<file path="config.mk">
export PLATFORM = ihp-sg13g2
export DESIGN_NAME = rdf_uart_tx
export DESIGN_NICKNAME = d
export VERILOG_FILES = /design/src/rtl/rdf_uart_pkg.sv /design/src/rtl/uart_byte_tx.sv /design/src/rtl/rdf_uart_tx.sv
export SDC_FILE = /design/constraint.sdc
export NUM_CORES = 1
export LEC_CHECK = 0
export ABC_AREA = 1
export BUFFER_PORTS_ARGS = -buffer_cell sg13g2_buf_2
export CAP_MARGIN = 20
export CORE_MARGIN = 22
export CORE_UTILIZATION = 35
export CTS_CLUSTER_DIAMETER = 30
export CTS_CLUSTER_SIZE = 4
export DETAILED_ROUTE_END_ITERATION = 6
export PLACE_DENSITY = 0.67
export SLEW_MARGIN = 40
export SYNTH_ARGS = -nofsm -noshare
export SYNTH_HDL_FRONTEND = slang
export SYNTH_HIERARCHICAL = 1
export SYNTH_SLANG_ARGS = --single-unit
</file>
<file path="constraint.sdc">
create_clock -name clk -period 2.4 [get_ports clk]
set_input_delay 0.24 -clock clk [delete_from_list [all_inputs] [get_ports clk]]
set_output_delay 0.24 -clock clk [all_outputs]
set_load 0.05 [all_outputs]
</file>
<file path="src/rtl/rdf_uart_pkg.sv">
// Shared constants for the SDRAM read-FIFO UART dump path.
package rdf_uart_pkg;

  localparam logic [1:0] IDLE    = 2'd0;
  localparam logic [1:0] LATCH   = 2'd1;
  localparam logic [1:0] SEND_LO = 2'd2;
  localparam logic [1:0] SEND_HI = 2'd3;

  localparam int FRAME_BITS       = 10;
  localparam int DEFAULT_BAUD_DIV = 217;

  // Index of the final bit period of a frame (stop bit plus idle gap periods).
  function automatic int frame_last(input int byte_gap);
    return FRAME_BITS - 1 + byte_gap;
  endfunction

endpackage

</file>
<file path="src/rtl/uart_byte_tx.sv">
// 8N1 byte serialiser with optional idle-high gap; accepts a new start on
// the done cycle so consecutive bytes abut with no hand-off bubble.
module uart_byte_tx
  import rdf_uart_pkg::*;
#(
  parameter int BAUD_DIV = DEFAULT_BAUD_DIV,
  parameter int BYTE_GAP = 0
) (
  input  logic       clk,
  input  logic       rst_n,
  input  logic       start,
  input  logic [7:0] data,
  output logic       tx,
  output logic       done,
  output logic       busy
);

  localparam logic [15:0] BAUD_LAST = 16'(BAUD_DIV - 1);
  localparam logic [4:0]  BIT_LAST  = 5'(frame_last(BYTE_GAP));

  logic [15:0] baud_cnt;
  logic [4:0]  bit_cnt;
  logic [7:0]  shreg;
  logic        active;
  logic        bit_end;

  assign bit_end = active && (baud_cnt == BAUD_LAST);
  assign done    = bit_end && (bit_cnt == BIT_LAST);
  assign busy    = active;

  // Ones shift in behind the data, so the stop bit and gap fall out naturally.
  always_ff @(posedge clk or negedge rst_n) begin
    if (!rst_n) begin
      active   <= 1'b0;
      baud_cnt <= '0;
      bit_cnt  <= '0;
      shreg    <= '1;
      tx       <= 1'b1;
    end else if (start && (!active || done)) begin
      active   <= 1'b1;
      baud_cnt <= '0;
      bit_cnt  <= '0;
      shreg    <= data;
      tx       <= 1'b0;
    end else if (active) begin
      if (bit_end) begin
        baud_cnt <= '0;
        if (done) begin
          active <= 1'b0;
          tx     <= 1'b1;
        end else begin
          bit_cnt <= bit_cnt + 5'd1;
          tx      <= shreg[0];
          shreg   <= {1'b1, shreg[7:1]};
        end
      end else begin
        baud_cnt <= baud_cnt + 16'd1;
      end
    end
  end

endmodule

</file>
<file path="src/rtl/rdf_uart_tx.sv">
// Pops 16-bit words from the SDRAM read FIFO and sends each as two UART
// bytes, low byte first, counting completed words.
//
//   state   | meaning
//   IDLE    | waiting for tx_en and a non-empty FIFO; pop strobe issued here
//   LATCH   | FIFO data valid; capture word and launch low byte
//   SEND_LO | low byte on the line; launch high byte on its done
//   SEND_HI | high byte on the line; count word on its done
module rdf_uart_tx
  import rdf_uart_pkg::*;
#(
  parameter int BAUD_DIV = DEFAULT_BAUD_DIV,
  parameter int BYTE_GAP = 0
) (
  input  logic        clk,
  input  logic        rst_n,
  input  logic        tx_en,
  input  logic        rdf_empty,
  output logic        rdf_rd_en,
  input  logic [15:0] rdf_dout,
  output logic        rs232_tx,
  output logic        busy,
  output logic [15:0] word_cnt
);

  logic [1:0]  state;
  logic [15:0] word;
  logic        armed;
  logic        ser_start;
  logic [7:0]  ser_data;
  logic        ser_done;
  logic        ser_busy;

  // armed keeps the pop strobe quiet while reset is held and on the release cycle.
  assign rdf_rd_en = armed && (state == IDLE) && tx_en && !rdf_empty;
  assign busy      = (state != IDLE) || rdf_rd_en || ser_busy;

  always_comb begin
    ser_start = 1'b0;
    ser_data  = word[7:0];
    case (state)
      LATCH: begin
        ser_start = 1'b1;
        ser_data  = rdf_dout[7:0];
      end
      SEND_LO: begin
        if (ser_done) begin
          ser_start = 1'b1;
          ser_data  = word[15:8];
        end
      end
      default: ;
    endcase
  end

  always_ff @(posedge clk or negedge rst_n) begin
    if (!rst_n) begin
      state    <= IDLE;
      word     <= '0;
      word_cnt <= '0;
      armed    <= 1'b0;
    end else begin
      armed <= 1'b1;
      case (state)
        IDLE: begin
          if (rdf_rd_en) state <= LATCH;
        end
        LATCH: begin
          word  <= rdf_dout;
          state <= SEND_LO;
        end
        SEND_LO: begin
          if (ser_done) state <= SEND_HI;
        end
        SEND_HI: begin
          if (ser_done) begin
            word_cnt <= word_cnt + 16'd1;
            state    <= IDLE;
          end
        end
        default: state <= IDLE;
      endcase
    end
  end

  uart_byte_tx #(
    .BAUD_DIV (BAUD_DIV),
    .BYTE_GAP (BYTE_GAP)
  ) u_byte_tx (
    .clk   (clk),
    .rst_n (rst_n),
    .start (ser_start),
    .data  (ser_data),
    .tx    (rs232_tx),
    .done  (ser_done),
    .busy  (ser_busy)
  );

endmodule

</file>
==> results of run 1 <==
[how the worst max path moves through the flow]
stage               depth (start not counted)                     end                    from
floorplan                                  20  u_byte_tx/baud_cnt[15]  u_byte_tx/baud_cnt[12]
global placement                           19  u_byte_tx/baud_cnt[15]          u_byte_tx/busy
detailed placement                         19  u_byte_tx/baud_cnt[15]          u_byte_tx/busy
CTS                                        19  u_byte_tx/baud_cnt[15]          u_byte_tx/busy
global route                               20  u_byte_tx/baud_cnt[15]   u_byte_tx/baud_cnt[9]
finish                                     20  u_byte_tx/baud_cnt[15]  u_byte_tx/baud_cnt[12]
[cell families after synthesis]
family          after synthesis
compound gates               43
xor+xnor                     10
buf+inv                      55
flops                        66
mux                           8
other cells                   1
simple gates                151
[cells in the mapped netlist]
cell type	instances	area share [%]
dfrbpq_1	66	58
inv_1	49	4.8
nand2_1	43	5.6
nor2_1	31	4.0
o21ai_1	24	3.9
nor3_1	21	3.4
nand3_1	16	2.6
a21oi_1	11	1.8
a22oi_1	8	1.6
mux2_1	8	2.6
xnor2_1	8	2.1
nand2b_1	7	1.1
nor3_2	6	1.8
nand2_2	5	0.97
nand4_1	5	0.97
nor2_2	5	0.97
nor2b_1	4	0.65
buf_1	3	0.39
nand3b_1	3	0.68
nor4_1	2	0.39
xor2_1	2	0.52
and2_1	1	0.16
buf_2	1	0.16
buf_8	1	0.42
inv_2	1	0.13
nor2b_2	1	0.23
or3_1	1	0.23
tiehi	1	0.13
[per-stage QoR]
stage | util, % | cell area (sq um) | hold slack, ns | instances
after floorplan | - | 5599 | 0.2680 | 334
after global placement | 38.51 | 6064 | 0.2843 | 391
after detailed placement | 38.51 | 6064 | 0.2857 | 391
after CTS | 41.48 | 6532 | 0.06937 | 422
after global routing | 42.01 | 6615 | 0.06578 | 431
final | 42.01 | 6615 | 0.08210 | 431
[worst reg2reg max path, stage delays in order, from the launching register on]
cell and delay [ns]:
dfrbpq_1 0.20, nor2_1 0.08, nand3b_1 0.13, nor3_2 0.11
nand2_2 0.08, inv_1 0.06, nand2_2 0.06, inv_2 0.05
inv_1 0.06, nor3_2 0.12, nor2_1 0.07, inv_1 0.06
nor2_2 0.05, nor2_2 0.07, nand4_1 0.18, nor3_2 0.15
nand3_1 0.18, nor3_2 0.18, nand2_2 0.09, nand2_2 0.03
nor2b_2 0.09
[area by class of cell]
class                   count  area (sq um)  area share, %
multi-input cells         212          2045          30.91
clock inverters            14         76.20          1.152
flip-flops and latches     66          3235          48.90
repair buffers             71         584.2          8.832
clock buffers              17         391.9          5.924
inverters                  50         275.8          4.169
tie cells                   1         7.258         0.1097
[registers in the layout, summed over array words and instances (netlist names)]
signal              flops
u_byte_tx/tx            1
state                   2
u_byte_tx/baud_cnt     16
u_byte_tx/bit_cnt       5
u_byte_tx/shreg         8
word_cnt               16
word                   16
u_byte_tx/busy          1
armed                   1
[timing repair]
action | in CTS | in global routing
resized for setup | 0 | 5
endpoints found under the hold margin | 0 | 0
setup endpoints to repair | 0 | 4
setup buffers | 0 | 9
[power by group through the flow]
| stage | combinational, mW | sequential [mW] | clock [mW] |
|---|---|---|---|
| floorplan | 0.317 | 1.95 | 0 |
| global placement | 0.399 | 1.98 | 0 |
| detailed placement | 0.407 | 1.98 | 0 |
| CTS | 0.409 | 1.97 | 0.856 |
| global route | 0.476 | 1.99 | 0.903 |
| finish | 0.421 | 1.97 | 0.840 |
[per-layer routing]
metal	track usage [%]	share of wire [%]	routed length [microns]	vias to the layer above
Metal1	-	-	-	1326
Metal5	0	0	0	-
Metal3	7.222	43	3970	25
Metal2	11.34	56	5145	1076
Metal4	0.07884	1.4	130	0
==> results.json, run 1 <==
{
  "dp.final_hpwl_mm": 6.941,
  "r2r_cells": 20,
  "synth_comb_area_leader": "simple AND/OR/NAND/NOR gates",
  "antenna_found_initial": 0,
  "drv_fanout": 1,
  "pre_cts_slack_ns": 0.1254,
  "crit_buf_inv": 4,
  "viasPerCell": 5.631,
  "finalCritPeriodShare_pct": 92.41,
  "pin_count": 39,
  "nWellTaps": 0,
  "numClockSinks": 66,
  "hold_class": "in2reg",
  "p_per_area_nw_per_um2": 487.9,
  "track_usage_pct": 4.537,
  "setup_tns_ns": 0,
  "hp-start": "rdf_dout[2]",
  "fmax_ghz": 0.4509,
  "seq_power_share_pct": 60.9,
  "slew_violations": 0,
  "p_total_mw": 3.228,
  "required_ns": 2.61,
  "pwr-share-clk_pct": 26.0,
  "synth_fp_nets": 354,
  "synthCells": 334,
  "path_cells": "nor2_1 -> nand3b_1 -> nor3_2 -> nand2_2 -> inv_1 -> nand2_2 -> inv_2 -> inv_1 -> nor3_2 -> nor2_1 -> inv_1 -> nor2_2 -> nor2_2 -> nand4_1 -> nor3_2 -> nand3_1 -> nor3_2 -> nand2_2 -> nand2_2 -> nor2b_2",
  "min_path_cells": 3,
  "cpPeakStageDelay_ns": 0.20,
  "cts_tree": "built",
  "cp.arrival_ns": 2.43,
  "final-hold-violation-count": 0,
  "max-cap-violations": 0,
  "skew_ns": 0.004163,
  "outcome": "complete, but fails checks",
  "grt_pass1_wl_mm": 15.00,
  "slew_headroom_pct": 87.79,
  "core_area_sq_um": 15750,
  "yosys.cell_types.count": 28,
  "synth_xor_xnor_area_share_pct": 2.596,
  "dr.pass1.iters": 4,
  "vias": 2427,
  "layout_commonest_cell": "dfrbpq_1",
  "gp_congestion": 0.5016,
  "die_width_microns": 170.4,
  "p_int_mw": 2.594,
  "combPwrFrac_pct": 13.0,
  "synthMuxAreaShare_pct": 2.596,
  "gr-total-overflow": 0,
  "fin_crit_ns": 2.218,
  "numCtsBuffers": 17,
  "layout-drive-gt1-share_pct": 18.33,
  "ir_worst_vdd_v": 0.003360,
  "power_switching_mw": 0.6328,
  "swShare_pct": 19.61,
  "syn2layout_area_growth_pct": 18.30,
  "whs_endpoint": "word[2]",
  "postCtsHoldBufs": 0,
  "clock_path_buffers": 2,
  "yosysWarnings": 4,
  "antenna_cells": 0,
  "num_rows": 33,
  "p_leak_nw": 601.3,
  "layout_setup_ws_ns": 0.1823,
  "nets": 439,
  "grt_max_degree": 17,
  "syn_area_sq_um": 5592,
  "cts-root-buf": "buf_4",
  "fill_cells": 971,
  "final_cell_mix": "dfrbpq_1 (65), inv_1 (62), nand2_1 (41), buf_2 (38), buf_1 (33)",
  "die_y_microns": 170.4,
  "portBuffers": 38,
  "synth_seq_area_share_pct": 57.82,
  "drcViolationCount": 0,
  "crit_family": "simple AND/OR/NAND/NOR gates",
  "worst-path-max-fanout": 4,
  "cp-start-kind": "flop",
  "rr_startpoint": "u_byte_tx/baud_cnt[12]",
  "grt_pass1_vias": 2442,
  "clock_latency_ns": 0.33,
  "worst-setup-path-type": "reg2reg",
  "synth.avg_cell_area_sq_um": 16.74,
  "synth_seq_cells": 66,
  "initial_utilization_pct": 35.51,
  "wl_per_cell_microns": 21.45,
  "drtIter0Drc": 114,
  "ant_nets": 0,
  "synth_compound_area_share_pct": 7.231,
  "r2r_slack_ns": 0.18,
  "violations": "fanout limit",
  "htreeDepth": 4,
  "setup_viol": 0,
  "cts.clk_slew.worst_paths_ns": 0.03,
  "slowest_stage": "dfrbpq_1",
  "routed_wl_mm": 9.246,
  "r2r_end": "u_byte_tx/baud_cnt[15]",
  "worst_slew_pin_slew_ns": 0.3061,
  "synth-simple-area-share_pct": 23.75,
  "die_area_sq_um": 29040,
  "crit_path_end_kind": "flop"
}
(Power assumes the default switching activity.)
==> inputs of run 2 (changes only) <==
--- a/config.mk
+++ b/config.mk
@@ -8,6 +8,7 @@
 export ABC_AREA = 1
 export BUFFER_PORTS_ARGS = -buffer_cell sg13g2_buf_2
 export CAP_MARGIN = 20
+export CORE_ASPECT_RATIO = 1.75
 export CORE_MARGIN = 22
 export CORE_UTILIZATION = 35
 export CTS_CLUSTER_DIAMETER = 30
==> run 2 against run 1 <==
Against the previous run: the run still ends with fanout limit unresolved; global-route usage grew 0.067 points; combinational power grew 2%; design area grew 5.1%; setup slack gained 0.035 ns; largest power group unchanged; non-clock buffer count shrank 4; via count grew 0.70%; routed wire length shrank 0.66%; clock power grew 68%; die area grew 1.5%; clock-buffer cell count is the same; sequential power is essentially flat.
==> results.json, run 2 (synthesis gave the netlist of run 1 again) <==
{
  "outcome": "complete, but fails checks",
  "violations": "fanout limit",
  "num_rows": 44,
  "max-cap-violations": 0,
  "slowest_stage": "dfrbpq_1",
  "worst-setup-path-type": "reg2reg",
  "final_cell_mix": "dfrbpq_1 (66), inv_1 (62), nand2_1 (42), buf_2 (39), nor2_1 (31)",
  "layout-drive-gt1-share_pct": 18.50,
  "layout_setup_ws_ns": 0.2168,
  "path_cells": "nand3b_1 -> nor3_2 -> nand2_2 -> inv_1 -> nand2_1 -> inv_2 -> inv_1 -> nor3_2 -> nor2_1 -> inv_1 -> nor2_2 -> nor2_2 -> nand4_1 -> nor3_2 -> nand3_1 -> nor2_2 -> and2_1 -> nor2_1 -> nor3_1",
  "track_usage_pct": 4.604,
  "initial_utilization_pct": 35.38,
  "pin_count": 39,
  "p_leak_nw": 593.0,
  "hp-start": "rdf_dout[7]",
  "die_width_microns": 139.6,
  "hold_class": "in2reg",
  "grt_max_degree": 17,
  "crit_buf_inv": 4,
  "rr_startpoint": "u_byte_tx/busy",
  "grt_pass1_vias": 2447,
  "wl_per_cell_microns": 21.51,
  "routed_wl_mm": 9.185,
  "syn2layout_area_growth_pct": 24.30,
  "grt_pass1_wl_mm": 15.03,
  "drtIter0Drc": 119,
  "crit_family": "simple AND/OR/NAND/NOR gates",
  "required_ns": 2.55,
  "slew_headroom_pct": 89.32,
  "nets": 435,
  "slew_violations": 0,
  "setup_viol": 0,
  "htreeDepth": 4,
  "die_area_sq_um": 29470,
  "ant_nets": 0,
  "finalCritPeriodShare_pct": 90.97,
  "fmax_ghz": 0.4580,
  "gr-total-overflow": 0,
  "setup_tns_ns": 0,
  "nWellTaps": 0,
  "worst-path-max-fanout": 5,
  "cts.clk_slew.worst_paths_ns": 0.03,
  "numCtsBuffers": 17,
  "gp_congestion": 0.4995,
  "cpPeakStageDelay_ns": 0.23,
  "antenna_found_initial": 0,
  "numClockSinks": 66,
  "cts_tree": "built",
  "final-hold-violation-count": 0,
  "die_y_microns": 211.2,
  "reg_top3": "u_byte_tx/baud_cnt (16), word (16), word_cnt (16)",
  "crit_start": "u_byte_tx/busy",
  "viasPerCell": 5.724,
  "fin_crit_ns": 2.183,
  "p_per_area_nw_per_um2": 547.8,
  "cp.arrival_ns": 2.33,
  "dp.cells": 391,
  "fill_cells": 968,
  "drv_fanout": 1,
  "cts-root-buf": "buf_8",
  "cp-start-kind": "flop",
  "drcViolationCount": 0,
  "crit_path_end_kind": "flop",
  "portBuffers": 38,
  "core_area_sq_um": 15810,
  "fin_cells": 427,
  "worst_slew_pin_slew_ns": 0.2678,
  "layout_commonest_cell": "dfrbpq_1",
  "hold_ws_ns": 0.1218,
  "skew_ns": 0.003956,
  "vias": 2444,
  "dr.pass1.iters": 4,
  "dp.final_hpwl_mm": 7.074,
  "pre_cts_slack_ns": 0.1629,
  "clock_path_buffers": 2,
  "ir_worst_vdd_v": 0.005932,
  "clock_latency_ns": 0.29,
  "antenna_cells": 0
}
## run 2: cell types whose count changed in the layout (fill, tap and decap cells not counted), sizes merged
cell | before | now
buf | 88 | 84
## run 2: worst min-delay path, delay by kind of cell
kind / cells / cell delay [ns]
buffers and inverters: 1 / 0.06
and+or+nand+nor: 1 / 0.04
AOI/OAI and AO/OA: 1 / 0.04
## run 2: per-stage QoR
step / cell area (sq um) / utilization, % / power (mW)
floorplan: 5599 / - / 2.265
finish: 6951 / 43.97 / 3.808
global route: 6951 / 43.97 / 3.945
global placement: 6066 / 38.37 / 2.378
CTS: 6891 / 43.60 / 3.817
detailed placement: 6066 / 38.37 / 2.394
## run 2: per-layer routing
| metal | vias up | global-route usage [%] | part of all wire, % | wire length (microns) |
|---|---|---|---|---|
| Metal1 | 1320 | - | - | - |
| Metal2 | 1099 | 13.13 | 60 | 5555 |
| Metal3 | 25 | 6.156 | 37 | 3401 |
| Metal4 | 0 | 0 | 2.5 | 228 |
| Metal5 | - | 0 | 0 | 0 |
## run 2: area by class of cell
| cell class | count | area [sq um] | share of cell area [%] |
|---|---|---|---|
| clock inverter | 14 | 76.20 | 1.096 |
| clock buffer | 17 | 749.3 | 10.78 |
| sequential | 66 | 3233 | 46.52 |
| inverter | 50 | 275.8 | 3.968 |
| tie | 1 | 7.258 | 0.1044 |
| timing repair buffer | 67 | 557.0 | 8.014 |
| multi-input combinational | 212 | 2052 | 29.52 |
## run 2: final timing paths
kind,to,cells past startpoint,slack (ns)
setup / recovery,u_byte_tx/baud_cnt[13],19,0.22
hold / removal,word[7],3,0.12
setup reg to reg,u_byte_tx/baud_cnt[13],19,0.22
hold reg to reg,word_cnt[9],2,0.30
max in group asynchronous,word[0],3,1.66
min in group asynchronous,word_cnt[2],1,0.19
## run 2: power by group
| group | switching [mW] | internal [mW] |
|---|---|---|
| clock network | 0.396 | 1.01 |
| logic | 0.220 | 0.210 |
| registers | 0.102 | 1.87 |
| total | 0.719 | 3.09 |
## run 2: repair_timing
item,in CTS,in global routing
setup endpoints to repair,0,4
setup buffers,0,5
hold buffers,0,0
gates resized for setup,0,4
==> inputs of run 3 (changes only) <==
--- a/config.mk
+++ b/config.mk
@@ -5,7 +5,6 @@
 export SDC_FILE = /design/constraint.sdc
 export NUM_CORES = 1
 export LEC_CHECK = 0
-export ABC_AREA = 1
 export BUFFER_PORTS_ARGS = -buffer_cell sg13g2_buf_2
 export CAP_MARGIN = 20
 export CORE_ASPECT_RATIO = 1.75
@@ -14,7 +13,7 @@
 export CTS_CLUSTER_DIAMETER = 30
 export CTS_CLUSTER_SIZE = 4
 export DETAILED_ROUTE_END_ITERATION = 6
-export PLACE_DENSITY = 0.67
+export PLACE_DENSITY = 0.66
 export SLEW_MARGIN = 40
 export SYNTH_ARGS = -nofsm -noshare
 export SYNTH_HDL_FRONTEND = slang
==> run 3 against run 2 <==
Against the previous run: the flow still finishes with violations (fanout limit); critical path depth is 7 lower; core utilization is 0.75 points lower; non-clock buffer count is 10 lower; hold slack better by 0.014 ns; routed wire length is 0.93% higher; design area is 0.29% higher; sequential power is 8% lower.
==> results.json, run 3 <==
{
  "hold_ws_ns": 0.1363,
  "rsz0062_at_grt": "no",
  "antenna_cells": 0,
  "critPathMostFrequentCell": "nor2_1",
  "slew_violations": 0,
  "skew_ns": 0.004836,
  "die_width_microns": 141.1,
  "grt_pass1_wl_mm": 15.20,
  "gr-total-overflow": 0,
  "drcViolationCount": 0,
  "dr_wl_metal4_microns": 93,
  "worst-setup-path-type": "reg2reg",
  "layout-drive-gt1-share_pct": 20.16,
  "multi_input_area_sq_um": 2390,
  "setup_viol": 0,
  "portBuffers": 38,
  "ant_nets": 0,
  "antenna_found_initial": 0,
  "cts-root-buf": "buf_8",
  "fmax_ghz": 0.4526,
  "cts_resized": 0,
  "setup_tns_ns": 0,
  "cts_setup_buffers": 0,
  "routed_wl_mm": 9.270,
  "syn2layout_area_growth_pct": 20.74,
  "numCtsBuffers": 17,
  "yosysWarnings": 4,
  "yosys.cell_types.count": 32,
  "synth_seq_area_share_pct": 56.00,
  "synth_most_common_cell": "dfrbpq_1",
  "cp-start-kind": "flop",
  "wl_metal3_mm": 3.497,
  "netlist.area_leader.share_pct": 56.00,
  "wl_per_cell_microns": 25.26,
  "synth_fp_nets": 309,
  "fill_cells": 953,
  "yosys-top-cells-count": "dfrbpq_1 (66), mux2_1 (25), nand3_1 (22)",
  "synth.avg_cell_area_sq_um": 19.98,
  "layout_commonest_cell": "dfrbpq_1",
  "postCtsHoldBufs": 0,
  "num_rows": 44,
  "htreeDepth": 4,
  "cts.clk_slew.worst_paths_ns": 0.03,
  "initial_utilization_pct": 35.80,
  "ir_worst_vdd_v": 0.01899,
  "outcome": "complete, but fails checks",
  "p_total_mw": 3.587,
  "die_area_sq_um": 30180,
  "grt_max_degree": 17,
  "seq_area_sq_um": 3233,
  "cpPeakStageDelay_ns": 0.31,
  "ys.flop_type": "dfrbpq_1",
  "die_y_microns": 213.9,
  "wl_metal2_mm": 5.678,
  "vias": 2212,
  "synth.area.top_cells": "dfrbpq_1 (56%), mux2_1 (7.9%), xnor2_1 (4.5%)",
  "pre_cts_slack_ns": 0.2410,
  "grt_pass1_vias": 2336,
  "synthCells": 289,
  "slowest_stage": "nor3_1",
  "hold_class": "in2reg",
  "core_area_sq_um": 16130,
  "dpl_cell_area_sq_um": 6145,
  "synth_seq_cells": 66,
  "max-cap-violations": 0,
  "worst-path-max-fanout": 7,
  "track_usage_pct": 4.622,
  "syn_area_sq_um": 5773,
  "cts_tree": "built",
  "layout_setup_ws_ns": 0.1907,
  "top_layer_used": "Metal4",
  "fin_crit_ns": 2.209,
  "p_leak_nw": 619.7,
  "slew_headroom_pct": 82.66,
  "path_cells": "nor4_2 -> and4_1 -> nand2_1 -> nor2_1 -> nand2_1 -> nor2_1 -> or2_1 -> nor2_1 -> nor3_1 -> nand4_1 -> xor2_1 -> nor2_2",
  "worst_slew_pin_slew_ns": 0.4348,
  "drv_fanout": 1,
  "pin_count": 39,
  "p_per_area_nw_per_um2": 514.5,
  "gp_congestion": 0.5019,
  "yosysTopAreaCell": "dfrbpq_1",
  "numClockSinks": 66,
  "dp.cells": 336,
  "crit_path_end_kind": "flop",
  "dp.final_hpwl_mm": 6.996,
  "required_ns": 2.57,
  "fin_util_pct": 43.23,
  "clock_path_buffers": 2,
  "final-hold-violation-count": 0,
  "viasPerCell": 6.027,
  "finalCritPeriodShare_pct": 92.05,
  "drtIter0Drc": 94,
  "violations": "fanout limit",
  "fin_cells": 367,
  "clock_latency_ns": 0.29,
  "dr.pass1.iters": 4,
  "reg_top3": "u_byte_tx/baud_cnt (16), word (16), word_cnt (16)",
  "finish.instance_area_sq_um": 6971,
  "final_cell_mix": "dfrbpq_1 (66), buf_2 (38), mux2_1 (25), nand3_1 (22)",
  "nets": 375,
  "nWellTaps": 0,
  "cp.arrival_ns": 2.38
}
==> run 3: cell type report <==
cell class                      count  area share, %
Inverter                            6         0.4685
Tie cell                            1         0.1041
Timing Repair Buffer               57          6.923
Clock buffer                       17          10.75
Multi-Input combinational cell    206          34.28
Clock inverter                     14          1.093
Sequential cell                    66          46.38
==> run 3: cell families after synthesis <==
kind of cell / share of synthesized area [%]
and+or+nand+nor: 21.43
other: 0.1257
xor gates and xnor gates: 8.045
buffers and inverters: 2.483
AOI/OAI and AO/OA: 4.053
DFF: 56.00
muxes: 7.857
==> run 3: worst max-delay path, delay by kind of cell, from the launching register on <==
| family | cells | cell delay, ns |
|---|---|---|
| xor gates and xnor gates | 1 | 0.14 |
| DFF | 1 | 0.23 |
| and+or+nand+nor | 11 | 1.72 |
==> run 3: final timing paths <==
| check | startpoint | to | slack [ns] | cells past startpoint |
|---|---|---|---|---|
| max reg2reg | u_byte_tx/baud_cnt[0] | u_byte_tx/baud_cnt[15] | 0.19 | 12 |
| min reg2reg | word_cnt[15] | word_cnt[15] | 0.28 | 1 |
| max | u_byte_tx/baud_cnt[0] | u_byte_tx/baud_cnt[15] | 0.19 | 12 |
| min | rdf_dout[9] | word[9] | 0.14 | 2 |
| min in group asynchronous | rst_n | u_byte_tx/baud_cnt[7] | 0.19 | 1 |
| max in group asynchronous | rst_n | u_byte_tx/shreg[4] | 1.62 | 3 |
==> run 3: layer usage <==
metal	vias up	global-route usage [%]
Metal5	-	0
Metal2	983	13.21
Metal1	1204	-
Metal3	25	6.166
Metal4	0	0
==> run 3: power by group <==
part / internal, mW / switching, mW
registers: 1.74 / 0.0748
logic: 0.193 / 0.169
clock network: 1.01 / 0.397
